File: src/rtl/ddi_signal_pkg.sv
// rtl/ddi_signal_pkg.sv - shared state codes, priority encodings and timing constants
package ddi_signal_pkg;

    typedef enum logic [3:0] {
        ST_ALL_RED   = 4'd0,
        ST_E_GREEN   = 4'd1,
        ST_E_YELLOW  = 4'd2,
        ST_E_CLEAR   = 4'd3,
        ST_W_GREEN   = 4'd4,
        ST_W_YELLOW  = 4'd5,
        ST_W_CLEAR   = 4'd6,
        ST_MAINT_ON  = 4'd7,
        ST_MAINT_OFF = 4'd8,
        ST_FAULT     = 4'd15
    } light_t;

    localparam logic [3:0] ILLEGAL_LO = 4'd9;
    localparam logic [3:0] ILLEGAL_HI = 4'd14;

    typedef enum logic [1:0] {
        PRI_NONE  = 2'b00,
        PRI_EAST  = 2'b01,
        PRI_WEST  = 2'b10,
        PRI_ALIAS = 2'b11
    } prio_t;

    localparam logic [5:0] DEF_GREEN_T     = 6'd20;
    localparam logic [5:0] DEF_GREEN_PRI_T = 6'd40;
    localparam logic [5:0] DEF_GREEN_MIN_T = 6'd10;
    localparam logic [5:0] DEF_YELLOW_T    = 6'd4;
    localparam logic [5:0] DEF_CLEAR_T     = 6'd2;
    localparam logic [5:0] DEF_STARTUP_T   = 6'd2;

    function automatic logic is_illegal(input logic [3:0] code);
        return (code >= ILLEGAL_LO) && (code <= ILLEGAL_HI);
    endfunction

endpackage

File: src/rtl/ddi_signal_phase_timer.sv
// rtl/ddi_signal_phase_timer.sv - per-phase cycle counter, restarted on every state change
module ddi_signal_phase_timer (
    input  logic       clk,
    input  logic       rst,
    input  logic       phase_start,
    input  logic [5:0] duration,
    output logic       timing_done
);

    logic [5:0] count;

    // Saturates so a long stay in FAULT or maintenance never wraps into a false done.
    always_ff @(posedge clk or negedge rst) begin
        if (!rst) begin
            count <= 6'd0;
        end else if (phase_start) begin
            count <= 6'd0;
        end else if (count != 6'h3f) begin
            count <= count + 6'd1;
        end
    end

    assign timing_done = (count == (duration - 6'd1));

endmodule

File: src/rtl/ddi_signal_top.sv
// rtl/ddi_signal_top.sv - diverging-diamond two-phase signal controller with maintenance flash and sticky fault
module ddi_signal_top
    import ddi_signal_pkg::*;
#(
    parameter logic [5:0] GREEN_T     = DEF_GREEN_T,
    parameter logic [5:0] GREEN_PRI_T = DEF_GREEN_PRI_T,
    parameter logic [5:0] GREEN_MIN_T = DEF_GREEN_MIN_T,
    parameter logic [5:0] YELLOW_T    = DEF_YELLOW_T,
    parameter logic [5:0] CLEAR_T     = DEF_CLEAR_T,
    parameter logic [5:0] STARTUP_T   = DEF_STARTUP_T
) (
    input  logic       clk,
    input  logic       rst,
    input  logic [1:0] prio,
    input  logic       maintenance,
    output logic [3:0] light_state
);

    logic [3:0] state_q;
    logic [3:0] state_d;
    logic [1:0] prio_q;
    logic [5:0] duration;
    logic       phase_start;
    logic       timing_done;

    // Green length comes from the priority latched at green entry, not the live input.
    always_comb begin
        duration = 6'd1;
        case (state_q)
            ST_ALL_RED:  duration = STARTUP_T;
            ST_E_GREEN: begin
                case (prio_q)
                    PRI_EAST: duration = GREEN_PRI_T;
                    PRI_WEST: duration = GREEN_MIN_T;
                    default:  duration = GREEN_T;
                endcase
            end
            ST_W_GREEN: begin
                case (prio_q)
                    PRI_WEST: duration = GREEN_PRI_T;
                    PRI_EAST: duration = GREEN_MIN_T;
                    default:  duration = GREEN_T;
                endcase
            end
            ST_E_YELLOW, ST_W_YELLOW: duration = YELLOW_T;
            ST_E_CLEAR,  ST_W_CLEAR:  duration = CLEAR_T;
            default:     duration = 6'd1;
        endcase
    end

    always_comb begin
        state_d = state_q;
        if (is_illegal(state_q) || (state_q == ST_FAULT)) begin
            state_d = ST_FAULT;
        end else if (maintenance) begin
            state_d = (state_q == ST_MAINT_ON) ? ST_MAINT_OFF : ST_MAINT_ON;
        end else if ((state_q == ST_MAINT_ON) || (state_q == ST_MAINT_OFF)) begin
            state_d = ST_ALL_RED;
        end else if (timing_done) begin
            case (state_q)
                ST_ALL_RED:  state_d = ST_E_GREEN;
                ST_E_GREEN:  state_d = ST_E_YELLOW;
                ST_E_YELLOW: state_d = ST_E_CLEAR;
                ST_E_CLEAR:  state_d = ST_W_GREEN;
                ST_W_GREEN:  state_d = ST_W_YELLOW;
                ST_W_YELLOW: state_d = ST_W_CLEAR;
                ST_W_CLEAR:  state_d = ST_E_GREEN;
                default:     state_d = ST_FAULT;
            endcase
        end
    end

    assign phase_start = (state_d != state_q);

    always_ff @(posedge clk or negedge rst) begin
        if (!rst) begin
            state_q <= ST_ALL_RED;
            prio_q  <= PRI_NONE;
        end else begin
            state_q <= state_d;
            if (phase_start && ((state_d == ST_E_GREEN) || (state_d == ST_W_GREEN))) begin
                prio_q <= prio;
            end
        end
    end

    ddi_signal_phase_timer u_phase_timer (
        .clk         (clk),
        .rst         (rst),
        .phase_start (phase_start),
        .duration    (duration),
        .timing_done (timing_done)
    );

    assign light_state = state_q;

endmodule

File: config.mk
export PLATFORM = ihp-sg13g2
export DESIGN_NAME = ddi_signal_top
export DESIGN_NICKNAME = d
export VERILOG_FILES = /design/src/rtl/ddi_signal_pkg.sv /design/src/rtl/ddi_signal_phase_timer.sv /design/src/rtl/ddi_signal_top.sv
export SDC_FILE = /design/constraint.sdc
export NUM_CORES = 1
export LEC_CHECK = 0
export BUFFER_PORTS_ARGS = -buffer_cell sg13g2_buf_2
export CAP_MARGIN = 20
export CELL_PAD_IN_SITES_DETAIL_PLACEMENT = 0
export CELL_PAD_IN_SITES_GLOBAL_PLACEMENT = 1
export CORE_MARGIN = 30
export CORE_UTILIZATION = 30
export CTS_BUF_LIST = sg13g2_buf_16
export CTS_CLUSTER_SIZE = 7
export DETAILED_ROUTE_END_ITERATION = 6
export MAX_ROUTING_LAYER = Metal4
export PLACE_DENSITY_LB_ADDON = 0.1
export SLEW_MARGIN = 25
export SYNTH_ARGS = -nofsm -noshare
export SYNTH_HDL_FRONTEND = slang
export SYNTH_HIERARCHICAL = 1
export SYNTH_SLANG_ARGS = --single-unit
export TNS_END_PERCENT = 5
File: constraint.sdc
create_clock -name clk -period 3.98 [get_ports clk]
set_input_delay 0.796 -clock clk [delete_from_list [all_inputs] [get_ports clk]]
set_output_delay 0.796 -clock clk [all_outputs]
set_load 0.1 [all_outputs]
Yosys cells after proc, flatten, opt, wreduce, memory -nomap -nowiden
Index checks and enable logic that the tools add are counted.
- flip-flop bits (word level): 12
- word-level logic and storage cells: 44
- bits of input ports: 5
- reductions and logical operators: 10
- add/sub/neg operators: 2
- mux-type cells: 11
- equal/unequal tests: 16
- order comparisons: 2
- operators with widths (cell ; number):
    case mux 4 bit (6 select lines) ; 1
    case mux 6 bit (2 select lines) ; 2
    case mux 6 bit (4 select lines) ; 1
    equality test 4 x 3 -> 1 bit, second input constant ; 5
    2-to-1 mux 4 bit ; 5
    2-to-1 mux 6 bit ; 2
    equality test 4 x 1 -> 1 bit, second input constant ; 2
    equality test 4 x 2 -> 1 bit, second input constant ; 2
    equality test 4 bit, second input constant ; 2
    adder 6 x 1 -> 6 bit, second input constant ; 1
    equality test 6 bit ; 1
    inequality test 6 bit, second input constant ; 1
    subtractor 6 x 1 -> 6 bit, second input constant ; 1
    greater-or-equal comparator 4 bit, second input constant ; 1
    <= comparator 4 bit, second input constant ; 1
    logical NOT 4 bit ; 1
    inequality test 4 bit ; 1
    OR reduction 2 bit ; 2
    logical OR 1 bit ; 3
    OR reduction 3 bit ; 1
    equality test 2 x 1 -> 1 bit, second input constant ; 1
    equality test 2 bit, second input constant ; 1
    logical AND 1 bit ; 2
    nonzero test 2 bit ; 1

Logic depth before layout (Yosys ltp)
Gate-level depths: netlist (run 1).
- word-level depth: 12
- mapped depth: 13
- gate-level depth less buffers: 12

Hierarchy
The synthesis (run 1) kept the hierarchy.
- by module, submodules not included (module ; instances ; cells an instance ; seq. area each (um2) ; area an instance (um2)):
    ddi_signal_top ; 1 ; 67 ; 293.9 ; 927.1
    ddi_signal_phase_timer ; 1 ; 46 ; 293.9 ; 742.1

Least setup slack after synthesis (run 1)
Ideal clock, no wire load.
- path kind: register to register
- from: register state_q[0] (netlist: light_state[0])
- to: register prio_q[0]
- arrival: 2.103 ns
- stages on the path, launching flop included: 13
- setup time: 0.118 ns
- slack: 1.759 ns
- cell sequence: dfrbpq_1 buf_16 inv_1 o21ai_1 nand3_1 nor2b_1 nor4_2 nor2b_1 a221oi_1 nor4_2 nor2b_2 nand3_1 mux2_1
- cells in the longest elaborated chain, start to end: 12
- elaborated cells on any way between the ends: 32
- those cells by class: add/sub: 1; order compare: 2; eq/ne: 13; mux: 7; reduce/logical: 9
- ends and longest elaborated chain (what ; line ; text):
    start, declared ; ddi_signal_top.sv:19 ; logic [3:0] state_q;
    start signal, assigned ; ddi_signal_top.sv:80 ; state_q <= state_d;
    equality test 4 x 3 -> 1 bit (tied with other cells) ; ddi_signal_top.sv:29 ; case (state_q)
    OR reduction 3 bit (no source line) / OR reduction 2 bit (equally long branches) ; -- ;
    case mux 6 bit (4 select lines) (*) ; ddi_signal_top.sv:29 ;
    net duration[1] ; ddi_signal_top.sv:22 ; logic [5:0] duration;
    subtractor 6 x 1 -> 6 bit (*) ; ddi_signal_phase_timer.sv:23 ; assign timing_done = (count == (duration - 6'd1));
    equality test 6 bit (*) ; ddi_signal_phase_timer.sv:23 ;
    net timing_done ; ddi_signal_top.sv:24 ; logic timing_done;
    2-to-1 mux 4 bit (*) ; ddi_signal_top.sv:59 ; end else if (timing_done) begin
    2-to-1 mux 4 bit (*) ; ddi_signal_top.sv:57 ; end else if ((state_q == ST_MAINT_ON) || (state_q == ST_MAINT_OFF)) begin
    2-to-1 mux 4 bit (*) ; ddi_signal_top.sv:55 ; end else if (maintenance) begin
    2-to-1 mux 4 bit (*) ; ddi_signal_top.sv:53 ; if (is_illegal(state_q) || (state_q == ST_FAULT)) begin
    equality test 4 x 1 -> 1 bit / equality test 4 x 3 -> 1 bit (equally long branches) ; ddi_signal_top.sv:81 ; if (phase_start && ((state_d == ST_E_GREEN) || (state_d == ST_W_GREEN))) begin
    logical OR 1 bit ; ddi_signal_top.sv:81 ;
    logical AND 1 bit (*) ; ddi_signal_top.sv:81 ;
    end signal, assigned ; ddi_signal_top.sv:82 ; prio_q <= prio;
    end, declared ; ddi_signal_top.sv:21 ; logic [1:0] prio_q;
The timed path passes the listed nets; every way through them passes the cells marked *.
A chain may end at the register's enable or synchronous reset.

Final worst setup path (run 1)
- from: register state_q[1] (netlist: light_state[1])
- to: register u_phase_timer.count[3]
- cells in the longest elaborated chain, start to end: 11
- elaborated cells on any way between the ends: 30
- those cells by class: add/sub: 1; order compare: 2; eq/ne: 11; mux: 8; reduce/logical: 8
- ends and longest elaborated chain (what ; line ; text):
    equality test 4 x 3 -> 1 bit (tied with other cells) ; ddi_signal_top.sv:29 ;
    OR reduction 3 bit (no source line) / OR reduction 2 bit (equally long branches) ; -- ;
    case mux 6 bit (4 select lines) (*) ; ddi_signal_top.sv:29 ;
    net duration[0] ; ddi_signal_top.sv:22 ;
    subtractor 6 x 1 -> 6 bit (*) ; ddi_signal_phase_timer.sv:23 ;
    equality test 6 bit (*) ; ddi_signal_phase_timer.sv:23 ;
    net timing_done ; ddi_signal_top.sv:24 ;
    2-to-1 mux 4 bit (*) ; ddi_signal_top.sv:59 ;
    2-to-1 mux 4 bit (*) ; ddi_signal_top.sv:57 ;
    2-to-1 mux 4 bit (*) ; ddi_signal_top.sv:55 ;
    2-to-1 mux 4 bit (*) ; ddi_signal_top.sv:53 ;
    inequality test 4 bit (*) ; ddi_signal_top.sv:73 ; assign phase_start = (state_d != state_q);
    net phase_start ; ddi_signal_top.sv:23 ; logic phase_start;
    2-to-1 mux 6 bit / nonzero test 2 bit (equally long branches) ; -- ;
    end signal, assigned ; ddi_signal_phase_timer.sv:19 ; count <= count + 6'd1;
    end, declared ; ddi_signal_phase_timer.sv:10 ; logic [5:0] count;
Marked as above.

==> run_results.csv, run 1 <==
group,metric,value,unit
synth,synth_xor_area_frac,0.0435,
synth,synth_nets,118,
die,die_y,135,um
power_and_ir_drop,p_leak,225,nW
clock_network,cts_htree_levels,1,
power_and_ir_drop,comb_power_share,0.167,
synth,yosysTopAreaCell,"dfrbpq_1",
route,ant_nets,0,
sta,finalWorstPathRequiredPeriod,2.21,ns
global_route,grt_max_degree,9,
cells_and_area,fin_nets,132,
die,nWellTaps,0,
place,pre_cts_ws,1.80,ns
synth,synth_top_area_share,0.352,
clock_network,cts_tree,"done",
place,dpl.hpwl,2.36,mm
clock_network,cts.clk_slew.worst_paths,0.02,ns
power_and_ir_drop,switchingPower,0.0000929,W
place,port_buffers,8,
route,drc,0,
clock_network,cts_made_buffers,3,
synth,synth_compound_area_frac,0.150,
clock_network,cts.sinks,12,
synth,netlist_instances,113,
sta,drv_fanout,0,
route,first_iter_violations,49,
cells_and_area,drive_gt1_frac,0.144,
die,num_io_pins,9,
route,num_vias,833,
synth,yosysSeqAreaShare,0.352,
sta,fin_ws,1.77,ns
critical_path,cp_max_fo,7,
power_and_ir_drop,vdd_ir_drop_max,0.00147,V
cells_and_area,diodes,0,
cells_and_area,area_growth_syn_to_layout,8.26,%
synth,yosys.area_share.simple,0.337,
sta,final_max_slew_viol_count,0,
critical_path,worstSetupStartpointType,"flip-flop",
route,viasPerCell,6.66,
route,drt-pass1-iter-count,4,
power_and_ir_drop,p_sw_frac,0.211,
synth,synthMuxAreaShare,0.0326,
place,gp_congestion,0.589,
power_and_ir_drop,power.density,243,nW/um^2
clock_network,clock_latency,0.12,ns
global_route,grt_antenna_before_repair,0,
synth,yosysWarnings,4,
die,core_area,5310,sq um
power_and_ir_drop,p_int,0.000346,W
hold_path,hp-class,"reg -> reg",
critical_path,crit_type,"reg -> reg",
global_route,grt_pass1_vias,848,
cells_and_area,multi_input_area,940,sq um
sta,tightestPinTransition,0.282,ns
sta,rsz0062_at_grt,"no",
power_and_ir_drop,seqPwrFrac,0.502,
die,num_rows,19,
run_status,outcome,"completed",
sta,relSlewSlack,0.887,
route,finalWirelength,2.98,mm
synth,syn_area,1670,sq um
die,start_util,0.314,
power_and_ir_drop,clkPwrFrac,0.330,
run,cap_violations,0,
route,route.metal3.wl,1.48,mm
sta,fin_worst_skew,0.000481,ns
clock_network,cts_resized,0,
critical_path,arrival,2.21,ns
clock_network,postCtsSetupBuffers,0,
synth,ys_ff_latch,12,
synth,synth.avg_cell_area,14.8,sq um
route,dr_wl_metal4,53,um
cells_and_area,final-seq-area,588,sq um
global_route,grt_pass1_wl,4.85,mm
route,avgRoutedWirePerCell,23.9,um
clock_network,clockBufferDepth,2,
critical_path,cp.required,3.98,ns
clock_network,cts_hold_buf,0,
critical_path,endpoint_kind,"flip-flop",
route,wl_metal2,1.45,mm
synth,synth_comb_area_leader,"simple AND/OR/NAND/NOR gates",
synth,synth_ff_type,"dfrbpq_1",
die,die_area,18100,sq um
sta,period_share,0.555,
synth,synth.area.top_cells,"dfrbpq_1 35%, buf_16 5.4%, o21ai_1 5.4%",
sta,finalHoldViolCount,0,
die,die_w,135,um
global_route,gr-usage-all-layers,0.0332,
cells_and_area,fillCellCount,363,
clock_network,cts_root_buf,"buf_16",
synth,synth_commonest_cells,"12 x dfrbpq_1, 12 x nor2_1, 10 x o21ai_1",
synth,synth.distinct_cells,30,
global_route,grt_overflow,0,
sta,fin_tns_setup,0,ns
sta,finalSetupViolCount,0,
sta,fmax,0.453,GHz
[flip-flops by register name, summed over array words and instances, names as in the netlist]
register / flops
prio_q: 2
light_state: 4
u_phase_timer/count: 6
[worst max-delay path, cell delays in order (launching register included)]
cell and delay [ns]:
dfrbpq_1 0.23, buf_1 0.15, and2_1 0.14, and2_1 0.11
or2_1 0.16, nor4_2 0.22, nor2b_1 0.15, a221oi_1 0.10
nor4_2 0.30, nor4_1 0.11, a21oi_1 0.25, a21o_1 0.14
a21oi_1 0.03
[layer usage]
metal	global-route usage	vias up	share of wire
Metal2	0.0517	386	0.48
Metal3	0.0447	19	0.50
Metal4	0	0	0.018
Metal1	-	428	-
Metal5	-	-	0
[worst paths after layout]
| check | end | slack (ns) | from | depth (start not counted) |
|---|---|---|---|---|
| setup / recovery | u_phase_timer/count[3]$_DFFE_PN0P_ | 1.77 | light_state[1]$_DFF_PN0_ | 12 |
| hold / removal | u_phase_timer/count[5]$_DFFE_PN0P_ | 0.32 | u_phase_timer/count[5]$_DFFE_PN0P_ | 2 |
| setup reg to reg | u_phase_timer/count[3]$_DFFE_PN0P_ | 1.77 | light_state[1]$_DFF_PN0_ | 12 |
| hold reg to reg | u_phase_timer/count[5]$_DFFE_PN0P_ | 0.32 | u_phase_timer/count[5]$_DFFE_PN0P_ | 2 |
| max in group asynchronous | light_state[0]$_DFF_PN0_ | 2.81 | rst | 2 |
| min in group asynchronous | u_phase_timer/count[1]$_DFFE_PN0P_ | 0.89 | rst | 1 |
[placed cells by master (no fill, tap or decap), types with 3 or more instances in the layout]
cell      Yosys  layout
nor2_1       12      12
dfrbpq_1     12      12
o21ai_1      10      10
a21oi_1       9       9
buf_2         1       8
nor2b_1       7       7
nor3_1        7       7
nand2_1       6       6
and2_1        5       5
inv_1         5       5
nand3_1       5       5
buf_1         1       5
a21o_1        3       3
mux2_1        3       3
buf_16        2       3
xnor2_1       3       3
[kinds of logic after synthesis]
family,count (synthesis)
AO/OA/AOI/OAI,25
multiplexers,3
flip-flops,12
XOR/XNOR,5
AND/OR/NAND/NOR,58
buffers and inverters,10
[power by group through the flow]
stage / sequential (W) / combinational (W) / clock (W)
finish: 0.000221 / 0.0000735 / 0.000145
global route: 0.000224 / 0.0000823 / 0.000150
CTS: 0.000220 / 0.0000737 / 0.000148
detailed placement: 0.000221 / 0.0000733 / 0
global placement: 0.000221 / 0.0000749 / 0
floorplan: 0.000215 / 0.0000619 / 0
[per-stage QoR]
| step | std cells | total power [W] | instance area (sq um) | hold WS [ns] | utilization |
|---|---|---|---|---|---|
| 2_1_floorplan | 113 | 0.000276 | 1670 | 0.290 | - |
| 5_1_grt | 125 | 0.000456 | 1810 | 0.335 | 0.340 |
| 6_report | 125 | 0.000439 | 1810 | 0.318 | 0.340 |
| 4_1_cts | 125 | 0.000442 | 1810 | 0.322 | 0.340 |
| 3_3_place_gp | 122 | 0.000296 | 1670 | 0.319 | 0.315 |
| 3_5_place_dp | 122 | 0.000295 | 1670 | 0.317 | 0.315 |
[area by class of cell]
| type | instances | share of cell area |
|---|---|---|
| Timing Repair Buffer | 13 | 0.0602 |
| Multi-Input combinational cell | 91 | 0.520 |
| Clock buffer | 3 | 0.0753 |
| Sequential cell | 12 | 0.325 |
| Inverter | 6 | 0.0191 |
Power figures use the tool's default switching activity.
==> run 2: changes to the inputs <==
Clock period 3.98 ns to 1.75 ns, I/O delays scaled along.
==> run 2 against run 1 <==
  * The flow now finishes with violations (setup timing)
  * Global-route usage grew 0.19 points
  * Sequential share of layout area is 2.7 points lower
  * Non-clock buffer count increased by 20
  * Total power increased by 130%
  * First-iteration DRC count fell by 59%
  * Hold slack better by 0.0030 ns
  * Final cell count is 17% higher
  * Combinational power up 130%
  * Sequential power increased by 130%
  * Final area is 11% higher
  * Critical path type unchanged
  * Largest power group unchanged
==> run_results.csv, run 2 (same netlist as run 1, synthesis figures left out) <==
group,metric,value,unit
critical_path,endpoint_kind,"flip-flop",
cells_and_area,largest_reg_flops,6,
place,pre_cts_ws,-0.0376,ns
sta,relSlewSlack,0.907,
global_route,grt_pass1_wl,5.11,mm
die,die_w,135,um
cells_and_area,final_area,2000,sq um
sta,drv_fanout,0,
power_and_ir_drop,total_power,0.00101,W
critical_path,cp.required,1.76,ns
clock_network,cts.clk_slew.worst_paths,0.02,ns
clock_network,cts_hold_buf,0,
route,finalWirelength,3.14,mm
power_and_ir_drop,vdd_ir_drop_max,0.00670,V
die,core_area,5310,sq um
cells_and_area,diodes,0,
place,gp_congestion,0.577,
clock_network,cts_tree,"done",
run_status,violations,"setup timing",
power_and_ir_drop,p_leak,214,nW
critical_path,worstSetupStartpointType,"flip-flop",
die,num_rows,19,
route,viasPerCell,6.05,
cells_and_area,mostFrequentLayoutCells,"24 x buf_1, 11 x nor2_1, 10 x o21ai_1",
power_and_ir_drop,power.density,502,nW/um^2
sta,period_share,1.03,
run_status,outcome,"finished with violations",
global_route,grt_overflow,0,
sta,fmax,0.554,GHz
hold_path,hp-class,"reg -> reg",
sta,fin_ws,-0.0551,ns
die,nWellTaps,0,
clock_network,cts_made_buffers,3,
cells_and_area,area_growth_syn_to_layout,19.9,%
critical_path,crit_type,"reg -> reg",
die,num_io_pins,9,
critical_path,arrival,1.81,ns
cells_and_area,drive_gt1_frac,0.212,
cells_and_area,regMostFlops,"u_phase_timer/count",
cells_and_area,fillCellCount,359,
route,first_iter_violations,20,
route,avgRoutedWirePerCell,21.5,um
global_route,grt_antenna_before_repair,0,
place,dpl.hpwl,2.49,mm
cells_and_area,layout_commonest_cell,"buf_1",
sta,finalHoldViolCount,0,
route,drc,0,
cells_and_area,final-seq-area,597,sq um
die,die_area,18100,sq um
clock_network,clock_latency,0.12,ns
route,ant_nets,0,
die,start_util,0.314,
critical_path,cpPeakStageDelay,0.20,ns
clock_network,cts_htree_levels,1,
sta,finalWorstPathRequiredPeriod,1.81,ns
sta,final_max_slew_viol_count,0,
route,num_vias,884,
global_route,grt_max_degree,9,
critical_path,cp_max_fo,3,
run,cap_violations,0,
sta,rsz0062_at_grt,"yes",
critical_path,cpMostUsedCell,"nor2b_2",
cells_and_area,fin_nets,152,
place,place_area,1800,sq um
die,die_y,135,um
global_route,grt_pass1_vias,889,
clock_network,cts_root_buf,"buf_16",
clock_network,clockBufferDepth,2,
cells_and_area,multi_input_area,965,sq um
sta,fin_worst_skew,0.000635,ns
route,drt-pass1-iter-count,4,
critical_path,critical_path.cell_chain,"nor2b_2, o21ai_1, nand3_1, nor2b_2, nor4_2, nor2b_1, a221oi_1, nor4_2, nor2b_2, nand3_1, mux2_1",
clock_network,cts.sinks,12,
sta,finalSetupViolCount,11,
global_route,gr-usage-all-layers,0.0352,
critical_path,slowest_stage,"nor4_2",
place,port_buffers,8,
sta,tightestPinTransition,0.234,ns
## run 2: changes by cell type in the layout (fill, tap and decap cells not counted), sizes merged
cell,before,now
buf,16,36
inv,6,7
## run 2: timing repair
item	4_1_cts	5_1_grt
resized for setup	0	6
setup endpoints to repair	5	11
pin swaps	0	8
setup buffers	0	5
## run 2: per-stage QoR
stage | util | setup TNS [ns] | hold WS [ns] | cells
2_1_floorplan | - | -1.54 | 0.290 | 113
3_3_place_gp | 0.339 | -0.0964 | 0.315 | 137
3_5_place_dp | 0.339 | -0.0965 | 0.316 | 137
4_1_cts | 0.366 | -0.133 | 0.321 | 141
5_1_grt | 0.377 | -2.09 | 0.344 | 146
6_report | 0.377 | -0.222 | 0.321 | 146
## run 2: cell type report
type,instances,area share
Inverter,6,0.0181
Clock inverter,1,0.00272
Timing Repair Buffer,33,0.131
Sequential cell,12,0.298
Clock buffer,3,0.0680
Multi-Input combinational cell,91,0.482
## run 2: worst paths after layout
kind                                                    start                                 end  slack [ns]  cells past startpoint
min reg2reg                u_phase_timer/count[5]$_DFFE_PN0P_  u_phase_timer/count[5]$_DFFE_PN0P_        0.32                      2
max                                     prio_q[1]$_DFFE_PN0P_               prio_q[1]$_DFFE_PN0P_       -0.06                     11
min                        u_phase_timer/count[5]$_DFFE_PN0P_  u_phase_timer/count[5]$_DFFE_PN0P_        0.32                      2
max in group asynchronous                                 rst            light_state[3]$_DFF_PN0_        1.02                      2
max reg2reg                             prio_q[1]$_DFFE_PN0P_               prio_q[1]$_DFFE_PN0P_       -0.06                     11
min in group asynchronous                                 rst  u_phase_timer/count[2]$_DFFE_PN0P_        0.43                      1
## run 2: worst max-delay path: cells and delay by family (launching register included)
kind	cells	cell delay [ns]
DFF	1	0.19
and+or+nand+nor	8	1.15
muxes	1	0.16
AOI/OAI and AO/OA	2	0.20
## run 2: power by group
group	internal, W	switching [W]
Sequential	0.000446	0.0000572
Clock	0.000251	0.0000833
Combinational	0.0000933	0.0000740
## run 2: per-layer routing
| layer | wire, um | global-route usage |
|---|---|---|
| Metal2 | 1660 | 0.0624 |
| Metal3 | 1440 | 0.0413 |
| Metal4 | 42 | 0 |
| Metal5 | 0 | - |
==> run 3: changes to the inputs <==
==> constraint.sdc (replaced) <==
create_clock -name clk -period 1.75 [get_ports clk]
set_input_delay 0.0875 -clock clk [delete_from_list [all_inputs] [get_ports clk]]
set_output_delay 0.0875 -clock clk [all_outputs]
set_load 0.1 [all_outputs]
==> run 3 against run 2 <==
  * The run still ends with setup timing unresolved
  * Total power is essentially flat
  * Die area did not move
  * Critical endpoint unchanged
  * Core utilization decreased by 0.55 points
  * First-iteration DRC count is 35% higher
  * Final cell count shrank 2.7%
  * Clock skew about the same
  * Setup slack gained 0.041 ns
  * Flip-flop and latch count unchanged
  * Register-to-register slack gained 0.04 ns
  * Critical path type unchanged
  * Non-clock buffer count is 4 lower
  * Via count shrank 7.0%
==> run_results.csv, run 3 (same netlist as run 1, synthesis figures left out) <==
group,metric,value,unit
cells_and_area,fin_cells,142,
die,core_area,5310,sq um
clock_network,cts_htree_levels,1,
cells_and_area,fin_nets,148,
critical_path,cp.required,1.75,ns
clock_network,cts_tree,"done",
clock_network,cts.sinks,12,
critical_path,worstSetupStartpointType,"flip-flop",
route,avgRoutedWirePerCell,21.4,um
die,num_io_pins,9,
global_route,grt_pass1_wl,4.95,mm
sta,drv_fanout,0,
global_route,use_metal4,0,
cells_and_area,diodes,0,
route,viasPerCell,5.79,
cells_and_area,regMostFlops,"u_phase_timer/count",
critical_path,arrival,1.77,ns
route,num_vias,822,
sta,rsz0062_at_grt,"yes",
clock_network,cts.clk_slew.worst_paths,0.02,ns
cells_and_area,area_growth_syn_to_layout,18.2,%
clock_network,cts_made_buffers,3,
hold_path,hp-start,"prio[0]",
route,ant_nets,0,
place,place_area,1810,sq um
sta,relSlewSlack,0.907,
power_and_ir_drop,p_leak,218,nW
sta,finalSetupViolCount,3,
sta,fin_worst_skew,0.000577,ns
clock_network,clock_latency,0.12,ns
critical_path,crit_type,"reg -> reg",
route,drc,0,
place,gp_congestion,0.578,
sta,final_max_slew_viol_count,0,
route,finalWirelength,3.04,mm
route,dr_wl_metal4,5,um
run_status,violations,"setup timing",
cells_and_area,layout_commonest_cell,"buf_1",
cells_and_area,final_area,1970,sq um
critical_path,critical_path.cell_chain,"nor2b_1, nand2_1, nand3_1, nor2b_2, xnor2_1, mux2_1, a21o_1, nor4_2, nor2b_2, nand3_1, mux2_1",
route,first_iter_violations,27,
hold_path,hp-class,"in -> reg",
place,port_buffers,8,
critical_path,cp_max_fo,3,
die,num_rows,19,
route,drt-pass1-iter-count,3,
cells_and_area,multi_input_area,963,sq um
critical_path,cpPeakStageDelay,0.20,ns
sta,fin_tns_setup,-0.0397,ns
global_route,grt_pass1_vias,864,
cells_and_area,fillCellCount,350,
critical_path,critPathLaunch,"prio_q[0]$_DFFE_PN0P_",
critical_path,endpoint_kind,"flip-flop",
global_route,grt_overflow,0,
sta,fin_ws,-0.0143,ns
place,dpl.hpwl,2.46,mm
die,die_w,135,um
die,die_area,18100,sq um
cells_and_area,drive_gt1_frac,0.204,
global_route,gr-usage-all-layers,0.0335,
sta,period_share,1.01,
clock_network,clockBufferDepth,2,
power_and_ir_drop,power.density,509,nW/um^2
sta,fmax,0.567,GHz
die,start_util,0.314,
cells_and_area,largest_reg_flops,6,
run_status,outcome,"finished with violations",
sta,finalWorstPathRequiredPeriod,1.76,ns
cells_and_area,mostFrequentLayoutCells,"20 x buf_1, 11 x nor2_1, 10 x o21ai_1",
clock_network,cts_root_buf,"buf_16",
place,dp.cells,138,
global_route,busiest_layer,"Metal2",
critical_path,worstReg2RegStart,"prio_q[0]$_DFFE_PN0P_",
global_route,grt_antenna_before_repair,0,
die,die_y,135,um
route,wl_metal2,1.67,mm
sta,tightestPinTransition,0.234,ns
global_route,metal2_usage,0.0606,
run,cap_violations,0,
critical_path,slowest_stage,"dfrbpq_1",
route,route.metal3.wl,1.37,mm
global_route,grt_max_degree,9,
cells_and_area,final-seq-area,595,sq um
sta,finalHoldViolCount,0,
die,nWellTaps,0,
power_and_ir_drop,vdd_ir_drop_max,0.00584,V
global_route,grtUsagemetal3,0.0386,
## run 3: cell types whose count changed in the layout (fill, tap and decap cells not counted)
cell and delta:
a21oi_2 +1, nor2b_1 +1, nand2_2 -1, a21oi_1 -1, buf_1 -4, inv_4 +1, nand2_1 +1, dfrbpq_1 +1
nor2b_2 -1, inv_2 -1, dfrbpq_2 -1
## run 3: worst max-delay path, delay by kind of cell (launching register included)
kind | cells | cell delay (ns)
AO/OA/AOI/OAI | 1 | 0.11
XOR/XNOR | 1 | 0.11
flip-flops | 1 | 0.20
multiplexers | 2 | 0.34
AND/OR/NAND/NOR | 7 | 0.88
## run 3: path summary, 6_finish.rpt
| kind | endpoint | slack (ns) | cells after the start |
|---|---|---|---|
| worst min-delay path | prio_q[0]$_DFFE_PN0P_ | 0.16 | 2 |
| max in group asynchronous | light_state[0]$_DFF_PN0_ | 1.27 | 2 |
| worst max register to register | prio_q[1]$_DFFE_PN0P_ | -0.01 | 11 |
| min in group asynchronous | u_phase_timer/count[2]$_DFFE_PN0P_ | 0.18 | 1 |
| worst max-delay path | prio_q[1]$_DFFE_PN0P_ | -0.01 | 11 |
| worst min register to register | u_phase_timer/count[5]$_DFFE_PN0P_ | 0.32 | 2 |
## run 3: where the power goes
part | internal, W | switching [W]
Clock | 0.000251 | 0.0000821
Sequential | 0.000446 | 0.0000592
Combinational | 0.0000932 | 0.0000729
## run 3: what timing repair did
action,CTS,global route
endpoints found under the hold margin,0,0
resized for setup,2,3
endpoints found under the setup margin,11,11
setup buffers,0,0
hold buffers,0,0
## run 3: per-stage QoR
step                      worst slack [ns]   util  power, W  hold WS [ns]
after detailed placement           -0.0499  0.340  0.000672         0.282
after floorplan                     -0.208      -  0.000630         0.185
after global placement             -0.0445  0.340  0.000669         0.282
after global routing                -0.192  0.371   0.00104         0.157
final                              -0.0143  0.371   0.00100         0.160
after CTS                          -0.0281  0.369   0.00101         0.152
## run 3: cell type report
type | count | area share
clock inverter | 1 | 0.00276
inverter | 6 | 0.0202
sequential | 12 | 0.302
multi-input combinational | 91 | 0.489
clock buffer | 3 | 0.0690
timing repair buffer | 29 | 0.118
## run 3: layer usage
layer	vias up	part of all wire
Metal1	463	-
Metal2	357	0.55
Metal3	2	0.45
Metal4	0	0.0016
Metal5	-	0
